<file path="config.mk">
export PLATFORM = asap7
export DESIGN_NAME = mixed_precision_csr
export DESIGN_NICKNAME = d
export VERILOG_FILES = /design/src/rtl/mixed_precision_csr.sv
export SDC_FILE = /design/constraint.sdc
export NUM_CORES = 1
export LEC_CHECK = 0
export ABC_AREA = 0
export BUFFER_PORTS_ARGS = -buffer_cell BUFx4_ASAP7_75t_R
export CORE_MARGIN = 2
export CORE_UTILIZATION = 30
export CORNER = TC
export DETAILED_ROUTE_END_ITERATION = 8
export PLACE_DENSITY_LB_ADDON = 0.3
export RECOVER_POWER = 100
export SLEW_MARGIN = 20
export SYNTH_ARGS = -nofsm -noshare
export SYNTH_HDL_FRONTEND = slang
export SYNTH_SLANG_ARGS = --single-unit
export TNS_END_PERCENT = 50
</file>
<file path="constraint.sdc">
# times in ps, capacitances in fF
create_clock -name clk -period 450 [get_ports clk]
set_clock_uncertainty 5 [all_clocks]
set_input_delay 135 -clock clk [delete_from_list [all_inputs] [get_ports clk]]
set_output_delay 135 -clock clk [all_outputs]
set_load 1 [all_outputs]
</file>
<file path="src/rtl/mixed_precision_csr.sv">
// Mixed-precision CSR (0x00D): sub-word cycle, vector format and skip size.
// Closes the loop with mixed_precision_controller and flags group completion.
module mixed_precision_csr #(
   parameter int unsigned NBITS_MIXED_CYCLES = 3,
   parameter int unsigned IVEC_FMT_W         = 3,
   parameter int unsigned NBITS_MAX_KER      = 8
) (
   input  logic                          clk,
   input  logic                          rst,
   input  logic                          csr_access_i,
   input  logic [1:0]                    csr_op_i,
   input  logic [11:0]                   csr_addr_i,
   input  logic [31:0]                   csr_wdata_i,
   output logic [31:0]                   csr_rdata_o,
   input  logic                          mpc_we_i,
   input  logic [NBITS_MIXED_CYCLES-1:0] mpc_next_cycle_i,
   output logic [NBITS_MIXED_CYCLES-1:0] current_cycle_o,
   output logic [IVEC_FMT_W-1:0]         ivec_fmt_o,
   output logic [NBITS_MAX_KER-1:0]      skip_size_o,
   output logic                          group_done_o
);

   localparam logic [11:0] CSR_MIXED = 12'h00D;
   localparam int unsigned SW        = NBITS_MIXED_CYCLES + 1;

   typedef enum logic [IVEC_FMT_W-1:0] {
      MIXED_NONE = IVEC_FMT_W'(0),
      MIXED_2x4  = IVEC_FMT_W'(1),
      MIXED_2x8  = IVEC_FMT_W'(2),
      MIXED_2x16 = IVEC_FMT_W'(3),
      MIXED_4x8  = IVEC_FMT_W'(4),
      MIXED_4x16 = IVEC_FMT_W'(5),
      MIXED_8x16 = IVEC_FMT_W'(6)
   } ivec_mode_fmt;

   function automatic logic [SW-1:0] span_of(input logic [IVEC_FMT_W-1:0] f);
      case (f)
         MIXED_2x4, MIXED_4x8, MIXED_8x16: span_of = SW'(2);
         MIXED_2x8, MIXED_4x16:            span_of = SW'(4);
         MIXED_2x16:                       span_of = SW'(8);
         default:                          span_of = SW'(1);
      endcase
   endfunction

   logic [NBITS_MIXED_CYCLES-1:0] cycle_q;
   ivec_mode_fmt                  fmt_q;
   logic [NBITS_MAX_KER-1:0]      skip_q;
   logic                          gd_q;

   logic [31:0]                   img;
   logic [31:0]                   new_img;
   logic                          sw_we;
   logic [IVEC_FMT_W-1:0]         new_fmt;
   logic [NBITS_MIXED_CYCLES-1:0] new_cycle_raw;
   logic [NBITS_MIXED_CYCLES-1:0] new_cycle;
   logic [NBITS_MAX_KER-1:0]      new_skip;
   logic [SW-1:0]                 cur_span;
   logic [NBITS_MIXED_CYCLES-1:0] mpc_cycle;
   logic                          mpc_wrap;

   always_comb begin
      img = '0;
      img[NBITS_MIXED_CYCLES-1:0] = cycle_q;
      img[4 +: IVEC_FMT_W]        = fmt_q;
      img[8 +: NBITS_MAX_KER]     = skip_q;

      csr_rdata_o = (csr_addr_i == CSR_MIXED) ? img : '0;
      sw_we       = csr_access_i && (csr_addr_i == CSR_MIXED) && (csr_op_i != 2'b00);

      case (csr_op_i)
         2'b01:   new_img = csr_wdata_i;
         2'b10:   new_img = img | csr_wdata_i;
         2'b11:   new_img = img & ~csr_wdata_i;
         default: new_img = img;
      endcase

      new_fmt       = new_img[4 +: IVEC_FMT_W];
      new_skip      = new_img[8 +: NBITS_MAX_KER];
      new_cycle_raw = new_img[NBITS_MIXED_CYCLES-1:0];
      // Cycle is clamped against the span of the format being written, not the old one
      new_cycle     = ({1'b0, new_cycle_raw} < span_of(new_fmt)) ? new_cycle_raw : '0;

      cur_span  = span_of(fmt_q);
      mpc_cycle = ({1'b0, mpc_next_cycle_i} < cur_span) ? mpc_next_cycle_i : '0;
      mpc_wrap  = (cur_span != SW'(1)) && (cycle_q != '0) && (mpc_cycle == '0);
   end

   always_ff @(posedge clk) begin
      if (rst) begin
         cycle_q <= '0;
         fmt_q   <= MIXED_NONE;
         skip_q  <= '0;
         gd_q    <= 1'b0;
      end else begin
         gd_q <= 1'b0;
         if (sw_we) begin
            cycle_q <= new_cycle;
            fmt_q   <= ivec_mode_fmt'(new_fmt);
            skip_q  <= new_skip;
         end else if (mpc_we_i) begin
            cycle_q <= mpc_cycle;
            gd_q    <= mpc_wrap;
         end
      end
   end

   assign current_cycle_o = cycle_q;
   assign ivec_fmt_o      = fmt_q;
   assign skip_size_o     = skip_q;
   assign group_done_o    = gd_q;

endmodule

</file>
# Yosys cells after proc, flatten, opt, wreduce, memory -nomap -nowiden
# Index checks and enable logic that the tools add are counted.
[totals]
regBits = 15
latchBits = 0
ramBits = 0
mem_bits_ro = 0
in_bits = 53
mem_count = 0
[classes]
addsub = 0
multipliers = 0
n_div = 0
n_lt_le_gt_ge = 2
eq_ne = 17
shifts = 0
muxes = 8
n_bitwise = 4
reduce_logical = 15
[op_table]
columns = ["operator", "n"]
rows = [
  ["16-bit case mux with 3 select lines", 1],
  ["4-bit case mux with 3 select lines", 2],
  ["3-bit equality test, second input constant", 6],
  ["16-bit AND", 1],
  ["16-bit 2-to-1 mux", 1],
  ["16-bit NOT", 1],
  ["16-bit bitwise OR", 1],
  ["12-bit by 4-bit equality test with 1-bit output, second input constant", 1],
  ["3-bit by 2-bit equality test with 1-bit output, second input constant", 4],
  ["3-bit 2-to-1 mux", 4],
  ["3-bit OR reduction", 3],
  ["3-bit by 4-bit < comparator with 1-bit output", 2],
  ["3-bit by 1-bit equality test with 1-bit output, second input constant", 2],
  ["3-bit nonzero test", 2],
  ["2-bit equality test, second input constant", 2],
  ["1-bit logical AND", 4],
  ["4-bit by 1-bit != test with 1-bit output, second input constant", 1],
  ["2-bit nonzero test", 2],
  ["2-bit OR reduction", 2],
  ["3-bit logical NOT", 1],
  ["2-bit by 1-bit equality test with 1-bit output, second input constant", 1],
  ["2-bit AND reduction", 1],
  ["1-bit NOT", 1],
]

# Depth between registers and ports, before layout
# Gate-level depths: netlist of the first run.
[logic_depth]
ltp_word = 9
ltp_mapped = 8
depth_no_buf = 6

# Worst setup path after synthesis of the first run
# Ideal clock, no wire load.
[synth_timing]
kind = "input port to output port"
startpoint = "input csr_addr_i[2]"
endpoint = "output csr_rdata_o[10]"
arrival_ps = 271.8
t_required_ps = 310.0
slack_ps = 38.2
cell_stages = 5
path_buffers = 1
cell_sequence = "INVx1 OR4x1 OR3x2 BUFx2 NOR2x1"
[synth_via]
elab_chain_len = 2
[synth_lines]
columns = ["item", "line_no", "rtl"]
rows = [
  ["start: declaration", "12", "input logic [11:0] csr_addr_i,"],
  ["12-bit by 4-bit equality test with 1-bit output", "67", "csr_rdata_o = (csr_addr_i == CSR_MIXED) ? img : '0;"],
  ["16-bit 2-to-1 mux", "67", ""],
  ["end: declaration", "14", "output logic [31:0] csr_rdata_o,"],
]
# Every way passes these cells.

# Final worst setup path of the first run
[layout_timing]
startpoint = "input csr_addr_i[2]"
endpoint = "output csr_rdata_o[11]"
# The elaborated chain is that of the path after synthesis.

==> flow_results.xml, run 1 <==
<?xml version="1.0" encoding="UTF-8"?>
<metrics>
  <group name="clock_network">
    <metric name="numClockSinks" unit="">15</metric>
    <metric name="clock-root-buffer" unit="">BUFx2_ASAP7_75t_R</metric>
    <metric name="worst_skew_pair.late_latency" unit="ps">43</metric>
    <metric name="cts-hold-fix-buffers" unit="">0</metric>
    <metric name="post_cts_resized" unit="">0</metric>
    <metric name="cts.htree.levels" unit="">1</metric>
    <metric name="clock_tree_from_tritoncts" unit="">built</metric>
    <metric name="postCtsSetupRepairBufs" unit="">0</metric>
    <metric name="ctsLongestPathBuffers" unit="">2</metric>
    <metric name="clkTransAtPathRegs" unit="ps">26</metric>
    <metric name="cts-buffers-inserted" unit="">3</metric>
  </group>
  <group name="grt">
    <metric name="globalRouteTotalUtil" unit="%">4.279</metric>
    <metric name="grt_max_degree" unit="">22</metric>
    <metric name="grt_overflow_total" unit="">0</metric>
    <metric name="grt_first_pass_wirelength" unit="um">820</metric>
    <metric name="via_count_of_the_first_global_routing_pass" unit="">1588</metric>
  </group>
  <group name="drt">
    <metric name="dr.first_iter.drc_count" unit="">63</metric>
    <metric name="viasPerCell" unit="">5.438</metric>
    <metric name="detailroute.via_count" unit="">1653</metric>
    <metric name="first_pass_iters" unit="">2</metric>
    <metric name="route.detailed.wl_per_inst" unit="um">1.717</metric>
    <metric name="drt_wl_total" unit="um">522</metric>
    <metric name="drcViolationCount" unit="">0</metric>
    <metric name="final_antenna_net_count" unit="">0</metric>
  </group>
  <group name="logic_synthesis">
    <metric name="synth_commonest_cells" unit="">30 x INVx1_ASAP7_75t_R, 23 x BUFx2_ASAP7_75t_R, 18 x NOR2x1_ASAP7_75t_R</metric>
    <metric name="netlist_area" unit="um^2">19.81</metric>
    <metric name="yosysUniqueCellTypes" unit="">32</metric>
    <metric name="synth_top_area_share" unit="%">22.08</metric>
    <metric name="synth_async_sr_flop_share" unit="%">0</metric>
    <metric name="ys_warn_count" unit="">1</metric>
    <metric name="synthMostInstantiatedCell" unit="">INVx1_ASAP7_75t_R</metric>
    <metric name="synth.yosys.seq_area_share" unit="%">22.08</metric>
    <metric name="yosys_most_used_dff" unit="">DFFHQNx1_ASAP7_75t_R</metric>
    <metric name="ys_seq_elements" unit="">15</metric>
    <metric name="syn_area_per_cell" unit="um^2">0.1065</metric>
    <metric name="synth_cells" unit="">186</metric>
    <metric name="ys_top_cells_by_area" unit="">DFFHQNx1_ASAP7_75t_R 22%, BUFx2_ASAP7_75t_R 8.5%, NOR2x1_ASAP7_75t_R 7.9%</metric>
    <metric name="synth_area_leader_cell" unit="">DFFHQNx1_ASAP7_75t_R</metric>
  </group>
  <group name="pwr">
    <metric name="power.density" unit="mW/mm^2">3166</metric>
    <metric name="max-vdd-ir-drop" unit="mV">0.8909</metric>
    <metric name="p_int" unit="uW">61.29</metric>
    <metric name="portion_of_total_power_attributed_to_combinational_logic" unit="%">29.4</metric>
    <metric name="report.power.total" unit="uW">85.86</metric>
    <metric name="seq_power_share" unit="%">45.9</metric>
    <metric name="total_switching_power" unit="uW">24.54</metric>
    <metric name="clock_power_share" unit="%">24.8</metric>
    <metric name="leakage_power_total" unit="uW">0.02633</metric>
    <metric name="power_switching_share" unit="%">28.58</metric>
  </group>
  <group name="floorplanning">
    <metric name="fp.coreArea" unit="um^2">63.00</metric>
    <metric name="pin_count" unit="">100</metric>
    <metric name="fp.dieArea" unit="um^2">147.0</metric>
    <metric name="x_dimension_of_the_die" unit="um">12.13</metric>
    <metric name="die_height" unit="um">12.13</metric>
    <metric name="initial_standard_cell_utilization_of_the_core" unit="%">31.45</metric>
    <metric name="rows" unit="">29</metric>
  </group>
  <group name="sta">
    <metric name="worstMarginPinSlew" unit="ps">83.37</metric>
    <metric name="timing.final.max_slew_violations" unit="">0</metric>
    <metric name="maxSlewHeadroom" unit="%">73.95</metric>
    <metric name="max_freq" unit="GHz">2.269</metric>
    <metric name="report.final.setup_viol" unit="">0</metric>
    <metric name="rsz0062_at_grt" unit="">false</metric>
    <metric name="hold_viol" unit="">0</metric>
    <metric name="postLayoutSetupSlackWorst" unit="ps">9.221</metric>
    <metric name="period_share" unit="%">97.95</metric>
    <metric name="setup-tns-final" unit="ps">0</metric>
    <metric name="layout_min_cycle_time" unit="ps">440.8</metric>
  </group>
  <group name="place">
    <metric name="port_buffers" unit="">63</metric>
    <metric name="detailedPlacementHpwl" unit="um">462.6</metric>
    <metric name="instance_area_at_placement" unit="um^2">26.86</metric>
    <metric name="gp_congestion" unit="">0.5514</metric>
    <metric name="place_ws" unit="ps">9.331</metric>
  </group>
  <group name="worst_setup_path">
    <metric name="timing.critical_path.arrival" unit="ps">301</metric>
    <metric name="worstSetupEndpointType" unit="">output port</metric>
    <metric name="reg2reg_to" unit="">current_cycle_o[1]</metric>
    <metric name="crit_top_cell" unit="">BUFx4_ASAP7_75t_R</metric>
    <metric name="slowest_cp_cell" unit="">OR3x2_ASAP7_75t_R</metric>
    <metric name="reg2reg_start" unit="">ivec_fmt_o[0]</metric>
    <metric name="critPathMaxStageDelay" unit="ps">39</metric>
    <metric name="start_kind" unit="">input port</metric>
    <metric name="worstRegToRegCells" unit="">6</metric>
    <metric name="timing.critical_path.required" unit="ps">310</metric>
    <metric name="worstSetupPathType" unit="">in2out</metric>
    <metric name="cp_max_fo" unit="">11</metric>
    <metric name="cp_cell_sequence" unit="">BUFx4 -&gt; INVx1 -&gt; OR4x1 -&gt; OR3x2 -&gt; BUFx6f -&gt; NOR2x1 -&gt; BUFx4</metric>
    <metric name="reg2reg_slack" unit="ps">181</metric>
  </group>
  <group name="min_path">
    <metric name="startpoint_of_the_lowest_slack_hold_path" unit="">skip_size_o[1]</metric>
    <metric name="hold_end" unit="">skip_size_o[1]</metric>
    <metric name="hold_path_depth" unit="">2</metric>
    <metric name="timing.hold.worst.class" unit="">reg2reg</metric>
  </group>
  <group name="final_layout">
    <metric name="area_delta_synth_final" unit="%">36.87</metric>
    <metric name="antenna_cells" unit="">0</metric>
    <metric name="nets" unit="">300</metric>
    <metric name="drive_gt1_share" unit="%">36.59</metric>
    <metric name="final_area" unit="um^2">27.12</metric>
    <metric name="nFillCells" unit="">350</metric>
  </group>
  <group name="run">
    <metric name="max_cap_viol_count" unit="">0</metric>
  </group>
  <group name="status">
    <metric name="status" unit="">finished, final reports clean</metric>
  </group>
</metrics>
==> power by group through the flow <==
stage                     combinational [uW]  sequential [uW]  clock [uW]
after CTS                               25.2             39.4        21.7
after detailed placement                25.1             41.1           0
final                                   25.2             39.4        21.3
after global placement                  25.0             41.1           0
after global routing                    26.7             39.4        23.1
after floorplan                         17.9             41.1           0
==> area by class of cell <==
class,count,area (um^2),share of cell area (%)
multi-input cells,111,11.74,43.28
well taps,58,1.691,6.237
flip-flops and latches,15,4.374,16.13
tie cells,18,0.7873,2.903
inverters,31,1.371,5.054
repair buffers,67,6.867,25.32
clock buffers,4,0.2916,1.075
==> critical path, delay by kind of cell <==
kind	cells	cell delay, ps
AND/OR/NAND/NOR	3	86
buffers and inverters	4	76
==> kinds of logic (layout without fill, tap and decap cells) <==
logic type / Yosys count / count (layout) / synth area share, %
other: 1 / 18 / 0.2208
XOR/XNOR: 6 / 6 / 5.077
AND/OR/NAND/NOR: 54 / 54 / 24.94
buffers and inverters: 59 / 102 / 18.47
AO/OA/AOI/OAI: 51 / 51 / 29.21
flip-flops: 15 / 15 / 22.08
==> how the worst max path moves through the flow <==
stage,startpoint,to
2_1_floorplan,csr_addr_i[2],csr_rdata_o[10]
3_3_place_gp,csr_addr_i[2],csr_rdata_o[14]
4_1_cts,csr_addr_i[2],csr_rdata_o[6]
5_1_grt,csr_addr_i[2],csr_rdata_o[14]
6_report,csr_addr_i[2],csr_rdata_o[11]
3_5_place_dp,csr_addr_i[2],csr_rdata_o[6]
==> layout by cell type, fill, tap and decap left out, drive strengths merged <==
cell type	n
OR4	3
XNOR2	5
XOR2	1
AO21	12
OA211	6
OR3	10
OA21	3
OAI21	8
DFFHQN	15
AND4	2
AO32	2
INV	31
TIELO	18
AO22	5
NOR2	18
NOR3	1
AOI21	10
OR2	1
NAND2	12
AOI22	3
AO221	1
OR5	2
OAI22	1
AND3	2
BUF	71
AND2	3
==> stage by stage <==
stage,std cells,hold slack (ps),util [%]
floorplan,203,65.60,-
detailed placement,300,68.40,42.63
global placement,300,67.76,42.63
finish,304,67.68,43.05
CTS,304,68.17,43.09
global route,304,70.26,43.05
==> per-layer routing <==
metal  vias up  track usage, %  routed length [um]
M1         697               -                   -
M2         812           9.497                 221
M3         105           6.702                 188
M4          39           2.696                  71
M5           0           2.384                  41
M6           0               0                   0
M7           -               0                   0
==> state kept, by name, indices dropped and copies added (netlist names) <==
| signal | cells |
|---|---|
| current_cycle_o | 3 |
| group_done_o | 1 |
| ivec_fmt_o | 3 |
| skip_size_o | 8 |
No activity file was read; power rests on OpenSTA's default activity.
==> run 2: changes to the inputs <==
- SETUP_SLACK_MARGIN: default -> 15.0
==> flow_results.xml, run 2 (synthesis gave the netlist of run 1 again) <==
<?xml version="1.0" encoding="UTF-8"?>
<metrics>
  <group name="place">
    <metric name="dpl.cell_count" unit="">300</metric>
    <metric name="port_buffers" unit="">63</metric>
    <metric name="detailedPlacementHpwl" unit="um">462.6</metric>
    <metric name="place_ws" unit="ps">9.331</metric>
    <metric name="instance_area_at_placement" unit="um^2">26.86</metric>
    <metric name="gp_congestion" unit="">0.5514</metric>
  </group>
  <group name="final_layout">
    <metric name="area_delta_synth_final" unit="%">42.31</metric>
    <metric name="final-instance-count-excl-fill" unit="">307</metric>
    <metric name="drive_gt1_share" unit="%">39.36</metric>
    <metric name="final_cell_mix" unit="">43 x BUFx4_ASAP7_75t_R, 28 x INVx1_ASAP7_75t_R, 18 x TIELOx1_ASAP7_75t_R, 15 x NOR2x1_ASAP7_75t_R, 15 x DFFHQNx1_ASAP7_75t_R</metric>
    <metric name="nets" unit="">303</metric>
    <metric name="final_common_cell" unit="">BUFx4_ASAP7_75t_R</metric>
    <metric name="antenna_cells" unit="">0</metric>
    <metric name="largest_register_ffs" unit="">8</metric>
    <metric name="final_area" unit="um^2">28.20</metric>
  </group>
  <group name="drt">
    <metric name="detailroute.via_count" unit="">1683</metric>
    <metric name="dr.first_iter.drc_count" unit="">66</metric>
    <metric name="drt_wl_total" unit="um">533</metric>
    <metric name="route.detailed.wl_per_inst" unit="um">1.736</metric>
    <metric name="final_antenna_net_count" unit="">0</metric>
    <metric name="routed-wl-m3" unit="um">196</metric>
    <metric name="wirelength_m2" unit="um">222</metric>
    <metric name="viasPerCell" unit="">5.482</metric>
    <metric name="drcViolationCount" unit="">0</metric>
    <metric name="first_pass_iters" unit="">3</metric>
    <metric name="m4_length" unit="um">73</metric>
  </group>
  <group name="grt">
    <metric name="m3_usage_grt" unit="%">7.069</metric>
    <metric name="globalRouteTotalUtil" unit="%">4.465</metric>
    <metric name="m2_usage" unit="%">9.920</metric>
    <metric name="via_count_of_the_first_global_routing_pass" unit="">1631</metric>
    <metric name="grt_util_m4" unit="%">2.856</metric>
    <metric name="grt_max_degree" unit="">22</metric>
    <metric name="grt_overflow_total" unit="">0</metric>
    <metric name="gr-max-usage-layer" unit="">M2</metric>
    <metric name="grt_first_pass_wirelength" unit="um">852</metric>
  </group>
  <group name="clock_network">
    <metric name="cts-buffers-inserted" unit="">3</metric>
    <metric name="worst_skew_pair.late_latency" unit="ps">43</metric>
    <metric name="numClockSinks" unit="">15</metric>
    <metric name="clock-root-buffer" unit="">BUFx2_ASAP7_75t_R</metric>
    <metric name="ctsLongestPathBuffers" unit="">2</metric>
    <metric name="clkTransAtPathRegs" unit="ps">26</metric>
    <metric name="clock_tree_from_tritoncts" unit="">built</metric>
    <metric name="cts.htree.levels" unit="">1</metric>
  </group>
  <group name="floorplanning">
    <metric name="x_dimension_of_the_die" unit="um">12.13</metric>
    <metric name="fp.dieArea" unit="um^2">147.0</metric>
    <metric name="pin_count" unit="">100</metric>
    <metric name="die_height" unit="um">12.13</metric>
    <metric name="rows" unit="">29</metric>
    <metric name="initial_standard_cell_utilization_of_the_core" unit="%">31.45</metric>
    <metric name="fp.coreArea" unit="um^2">63.00</metric>
  </group>
  <group name="worst_setup_path">
    <metric name="cp_launch_point" unit="">csr_addr_i[3]</metric>
    <metric name="timing.critical_path.arrival" unit="ps">297</metric>
    <metric name="timing.critical_path.required" unit="ps">310</metric>
    <metric name="worstRegToRegCells" unit="">6</metric>
    <metric name="reg2reg_to" unit="">current_cycle_o[1]</metric>
    <metric name="worstSetupPathType" unit="">in2out</metric>
    <metric name="reg2reg_start" unit="">ivec_fmt_o[0]</metric>
    <metric name="crit_path_end" unit="">csr_rdata_o[13]</metric>
    <metric name="worstSetupEndpointType" unit="">output port</metric>
    <metric name="cp_max_fo" unit="">5</metric>
    <metric name="reg2reg_slack" unit="ps">176</metric>
    <metric name="start_kind" unit="">input port</metric>
  </group>
  <group name="sta">
    <metric name="layout_min_cycle_time" unit="ps">437.1</metric>
    <metric name="hold_viol" unit="">0</metric>
    <metric name="report.final.setup_viol" unit="">0</metric>
    <metric name="maxSlewHeadroom" unit="%">71.28</metric>
    <metric name="worstMarginPinSlew" unit="ps">91.92</metric>
    <metric name="timing.final.max_slew_violations" unit="">0</metric>
    <metric name="max_freq" unit="GHz">2.288</metric>
    <metric name="period_share" unit="%">97.13</metric>
    <metric name="rsz0062_at_grt" unit="">true</metric>
    <metric name="postLayoutSetupSlackWorst" unit="ps">12.90</metric>
    <metric name="setup-tns-final" unit="ps">0</metric>
  </group>
  <group name="pwr">
    <metric name="power.density" unit="mW/mm^2">3075</metric>
    <metric name="max-vdd-ir-drop" unit="mV">0.8919</metric>
    <metric name="leakage_power_total" unit="uW">0.02862</metric>
  </group>
  <group name="status">
    <metric name="status" unit="">finished, final reports clean</metric>
  </group>
  <group name="run">
    <metric name="max_cap_viol_count" unit="">0</metric>
  </group>
  <group name="min_path">
    <metric name="timing.hold.worst.class" unit="">reg2reg</metric>
  </group>
</metrics>
[run 2: worst min-delay path by stage]
stage,end,cells after the start,slack (ps),start
6_report,skip_size_o[1],2,68,skip_size_o[1]
5_1_grt,skip_size_o[0],2,70,skip_size_o[0]
4_1_cts,skip_size_o[2],2,68,skip_size_o[2]
3_5_place_dp,skip_size_o[0],2,68,skip_size_o[0]
3_3_place_gp,skip_size_o[6],2,68,skip_size_o[6]
2_1_floorplan,skip_size_o[0],2,66,skip_size_o[0]
[run 2: critical path, stage by stage]
cell and delay (ps):
BUFx2_ASAP7_75t_R 14, INVx1_ASAP7_75t_R 6, OR4x1_ASAP7_75t_R 36, OR3x2_ASAP7_75t_R 44, BUFx6f_ASAP7_75t_R 26, NOR2x1_ASAP7_75t_R 10, BUFx4_ASAP7_75t_R 24
[run 2: what timing repair did]
item	in CTS	in global routing
setup buffers	2	0
hold buffers	0	0
resized for setup	36	12
pin swaps	4	3
gates cloned	1	0
endpoints found under the setup margin	14	14
[run 2: power by group]
group	switching, uW	total, uW	internal (uW)	leakage [uW]
Combinational	12.3	26.0	13.7	0.0251
Clock	12.3	21.3	9.05	0.000273
Sequential	0.108	39.4	39.3	0.00328
[run 2: cell type report]
cell class	count	area, um^2
Clock buffer	4	0.2916
Fill cell	346	34.80
Inverter	31	1.400
Multi-Input combinational cell	111	11.91
Sequential cell	15	4.374
Tap cell	58	1.691
Tie cell	18	0.7873
Timing Repair Buffer	70	7.742
[run 2: stage by stage]
| stage | util, % | hold WS [ps] | total power [uW] |
|---|---|---|---|
| floorplan | - | 65.60 | 59.00 |
| global placement | 42.63 | 67.76 | 66.10 |
| detailed placement | 42.63 | 68.40 | 66.25 |
| finish | 44.76 | 67.78 | 86.70 |
| CTS | 45.08 | 68.17 | 86.99 |
| global route | 44.76 | 70.26 | 89.91 |
[run 2: layer usage]
layer	vias up	part of all wire (%)
M7	-	0
M5	0	7.5
M3	109	37
M2	832	42
M4	39	14
M1	703	-
M6	0	0
==> run 3: changes to the inputs <==
- CORE_ASPECT_RATIO: default -> 2
==> flow_results.xml, run 3 (synthesis gave the netlist of run 1 again) <==
<?xml version="1.0" encoding="UTF-8"?>
<metrics>
  <group name="worst_setup_path">
    <metric name="cp.buffers_inverters" unit="">3</metric>
    <metric name="cp_top_family" unit="">simple AND/OR/NAND/NOR gates</metric>
    <metric name="critPathMaxStageDelay" unit="ps">44</metric>
    <metric name="worstSetupEndpointType" unit="">output port</metric>
    <metric name="worstRegToRegCells" unit="">6</metric>
    <metric name="reg2reg_start" unit="">ivec_fmt_o[0]</metric>
    <metric name="start_kind" unit="">input port</metric>
    <metric name="worstSetupPathType" unit="">in2out</metric>
    <metric name="timing.critical_path.arrival" unit="ps">295</metric>
    <metric name="slowest_cp_cell" unit="">OR3x2_ASAP7_75t_R</metric>
    <metric name="reg2reg_to" unit="">current_cycle_o[1]</metric>
    <metric name="timing.critical_path.required" unit="ps">310</metric>
    <metric name="cp_max_fo" unit="">8</metric>
    <metric name="reg2reg_slack" unit="ps">177</metric>
    <metric name="cp_cell_sequence" unit="">BUFx4 -&gt; OR4x1 -&gt; OR3x2 -&gt; BUFx12f -&gt; NOR2x1 -&gt; BUFx4f</metric>
  </group>
  <group name="pwr">
    <metric name="portion_of_total_power_attributed_to_combinational_logic" unit="%">26.3</metric>
    <metric name="clock_power_share" unit="%">34.4</metric>
    <metric name="seq_power_share" unit="%">39.3</metric>
    <metric name="total_switching_power" unit="uW">25.87</metric>
    <metric name="max-vdd-ir-drop" unit="mV">2.591</metric>
    <metric name="power_switching_share" unit="%">25.73</metric>
    <metric name="power.density" unit="mW/mm^2">3402</metric>
    <metric name="report.power.total" unit="uW">100.5</metric>
    <metric name="p_int" unit="uW">74.64</metric>
    <metric name="leakage_power_total" unit="uW">0.02992</metric>
  </group>
  <group name="final_layout">
    <metric name="final-instance-count-excl-fill" unit="">332</metric>
    <metric name="nets" unit="">304</metric>
    <metric name="largest_register_ffs" unit="">8</metric>
    <metric name="layout.core_utilization" unit="%">47.08</metric>
    <metric name="area_delta_synth_final" unit="%">49.16</metric>
    <metric name="final_common_cell" unit="">BUFx4_ASAP7_75t_R</metric>
    <metric name="antenna_cells" unit="">0</metric>
    <metric name="final_cell_mix" unit="">46 x BUFx4_ASAP7_75t_R, 29 x INVx1_ASAP7_75t_R, 18 x TIELOx1_ASAP7_75t_R, 15 x DFFHQNx1_ASAP7_75t_R, 13 x NOR2x1_ASAP7_75t_R</metric>
    <metric name="drive_gt1_share" unit="%">40.00</metric>
  </group>
  <group name="sta">
    <metric name="layout_min_cycle_time" unit="ps">434.9</metric>
    <metric name="worstMarginPinSlew" unit="ps">85.03</metric>
    <metric name="period_share" unit="%">96.64</metric>
    <metric name="hold_viol" unit="">0</metric>
    <metric name="rsz0062_at_grt" unit="">true</metric>
    <metric name="maxSlewHeadroom" unit="%">73.43</metric>
    <metric name="timing.final.max_slew_violations" unit="">0</metric>
    <metric name="report.final.setup_viol" unit="">0</metric>
    <metric name="setup-tns-final" unit="ps">0</metric>
    <metric name="max_freq" unit="GHz">2.299</metric>
  </group>
  <group name="min_path">
    <metric name="hold_end" unit="">skip_size_o[1]</metric>
    <metric name="timing.hold.worst.class" unit="">reg2reg</metric>
    <metric name="hold_path_depth" unit="">2</metric>
    <metric name="startpoint_of_the_lowest_slack_hold_path" unit="">skip_size_o[1]</metric>
  </group>
  <group name="floorplanning">
    <metric name="rows" unit="">41</metric>
    <metric name="die_height" unit="um">15.49</metric>
    <metric name="fp.coreArea" unit="um^2">62.77</metric>
    <metric name="x_dimension_of_the_die" unit="um">9.746</metric>
    <metric name="pin_count" unit="">100</metric>
    <metric name="fp.dieArea" unit="um^2">151.0</metric>
    <metric name="initial_standard_cell_utilization_of_the_core" unit="%">31.57</metric>
  </group>
  <group name="run">
    <metric name="max_cap_viol_count" unit="">0</metric>
  </group>
  <group name="drt">
    <metric name="drcViolationCount" unit="">0</metric>
    <metric name="route.detailed.wl_per_inst" unit="um">1.648</metric>
    <metric name="drt_wl_total" unit="um">547</metric>
    <metric name="detailroute.via_count" unit="">1721</metric>
    <metric name="routed-wl-m3" unit="um">250</metric>
    <metric name="wirelength_m2" unit="um">180</metric>
    <metric name="first_pass_iters" unit="">4</metric>
    <metric name="m4_length" unit="um">49</metric>
    <metric name="final_antenna_net_count" unit="">0</metric>
    <metric name="viasPerCell" unit="">5.184</metric>
    <metric name="dr.first_iter.drc_count" unit="">35</metric>
  </group>
  <group name="status">
    <metric name="status" unit="">finished, final reports clean</metric>
  </group>
  <group name="clock_network">
    <metric name="numClockSinks" unit="">15</metric>
    <metric name="clkTransAtPathRegs" unit="ps">20</metric>
    <metric name="clock_tree_from_tritoncts" unit="">built</metric>
    <metric name="cts-hold-fix-buffers" unit="">0</metric>
    <metric name="worst_skew_pair.late_latency" unit="ps">50</metric>
    <metric name="clock-root-buffer" unit="">BUFx4_ASAP7_75t_R</metric>
    <metric name="cts-buffers-inserted" unit="">3</metric>
    <metric name="ctsLongestPathBuffers" unit="">2</metric>
    <metric name="cts.htree.levels" unit="">1</metric>
  </group>
  <group name="grt">
    <metric name="globalRouteTotalUtil" unit="%">4.450</metric>
    <metric name="grt_overflow_total" unit="">0</metric>
    <metric name="grt_max_degree" unit="">22</metric>
    <metric name="grt_first_pass_wirelength" unit="um">869</metric>
    <metric name="via_count_of_the_first_global_routing_pass" unit="">1711</metric>
  </group>
  <group name="place">
    <metric name="detailedPlacementHpwl" unit="um">487.7</metric>
    <metric name="dpl.cell_count" unit="">323</metric>
    <metric name="gp_congestion" unit="">0.4894</metric>
    <metric name="port_buffers" unit="">63</metric>
  </group>
</metrics>
run 3: changes by cell type in the layout (fill, tap and decap cells not counted), sizes merged:
cell,change
BUF,+1
run 3: layer usage:
layer,up-vias,track usage [%],part of all wire (%)
M2,863,7.519,33
M7,-,0,0
M4,47,1.958,9.0
M1,704,-,-
M3,107,8.565,46
M5,0,3.876,12
M6,0,0,0
run 3: power by group through the flow:
stage / Sequential, uW / Combinational [uW] / Clock, uW
finish: 39.6 / 26.4 / 34.6
detailed placement: 41.1 / 25.3 / 0
floorplan: 41.1 / 17.9 / 0
global placement: 41.1 / 25.1 / 0
global route: 39.5 / 27.9 / 36.3
CTS: 39.5 / 26.0 / 35.2
run 3: worst max path at each step:
| stage | startpoint | to | depth (start not counted) |
|---|---|---|---|
| after floorplan | csr_addr_i[2] | csr_rdata_o[10] | 5 |
| after global placement | csr_addr_i[2] | csr_rdata_o[11] | 7 |
| after detailed placement | csr_addr_i[2] | csr_rdata_o[11] | 7 |
| after CTS | csr_addr_i[3] | csr_rdata_o[4] | 7 |
| after global routing | csr_addr_i[2] | csr_rdata_o[0] | 7 |
| final | csr_addr_i[9] | csr_rdata_o[12] | 6 |
run 3: per-stage QoR:
stage                     hold slack, ps  cell area, um^2  worst slack, ps
after global routing               70.47            29.55            7.642
after global placement             66.80            27.41            6.201
after CTS                          68.38            29.39            12.93
after floorplan                    65.60            20.56            38.16
after detailed placement           68.18            27.41            4.888
final                              67.77            29.55            15.11
run 3: what timing repair did:
action | CTS | global route
endpoints found under the setup margin | 14 | 14
pin swaps | 4 | 3
cloned | 1 | 0
setup buffers | 1 | 3
gates resized for setup | 45 | 8
run 3: final cells by class:
cell class,count,area (um^2)
Fill cell,370,33.21
Multi-Input combinational cell,111,12.03
Timing Repair Buffer,71,8.077
Sequential cell,15,4.374
Tap cell,82,2.391
Inverter,31,1.385
Tie cell,18,0.7873
Clock buffer,4,0.5103
run 3: worst reg2reg max path: stages (launching register included):
cell                  delay, ps
DFFHQNx1_ASAP7_75t_R         88
NOR2x1_ASAP7_75t_R           33
OA21x2_ASAP7_75t_R           30
OAI22x1_ASAP7_75t_R          13
AO32x1_ASAP7_75t_R           36
AO221x1_ASAP7_75t_R          31
OA211x2_ASAP7_75t_R          26
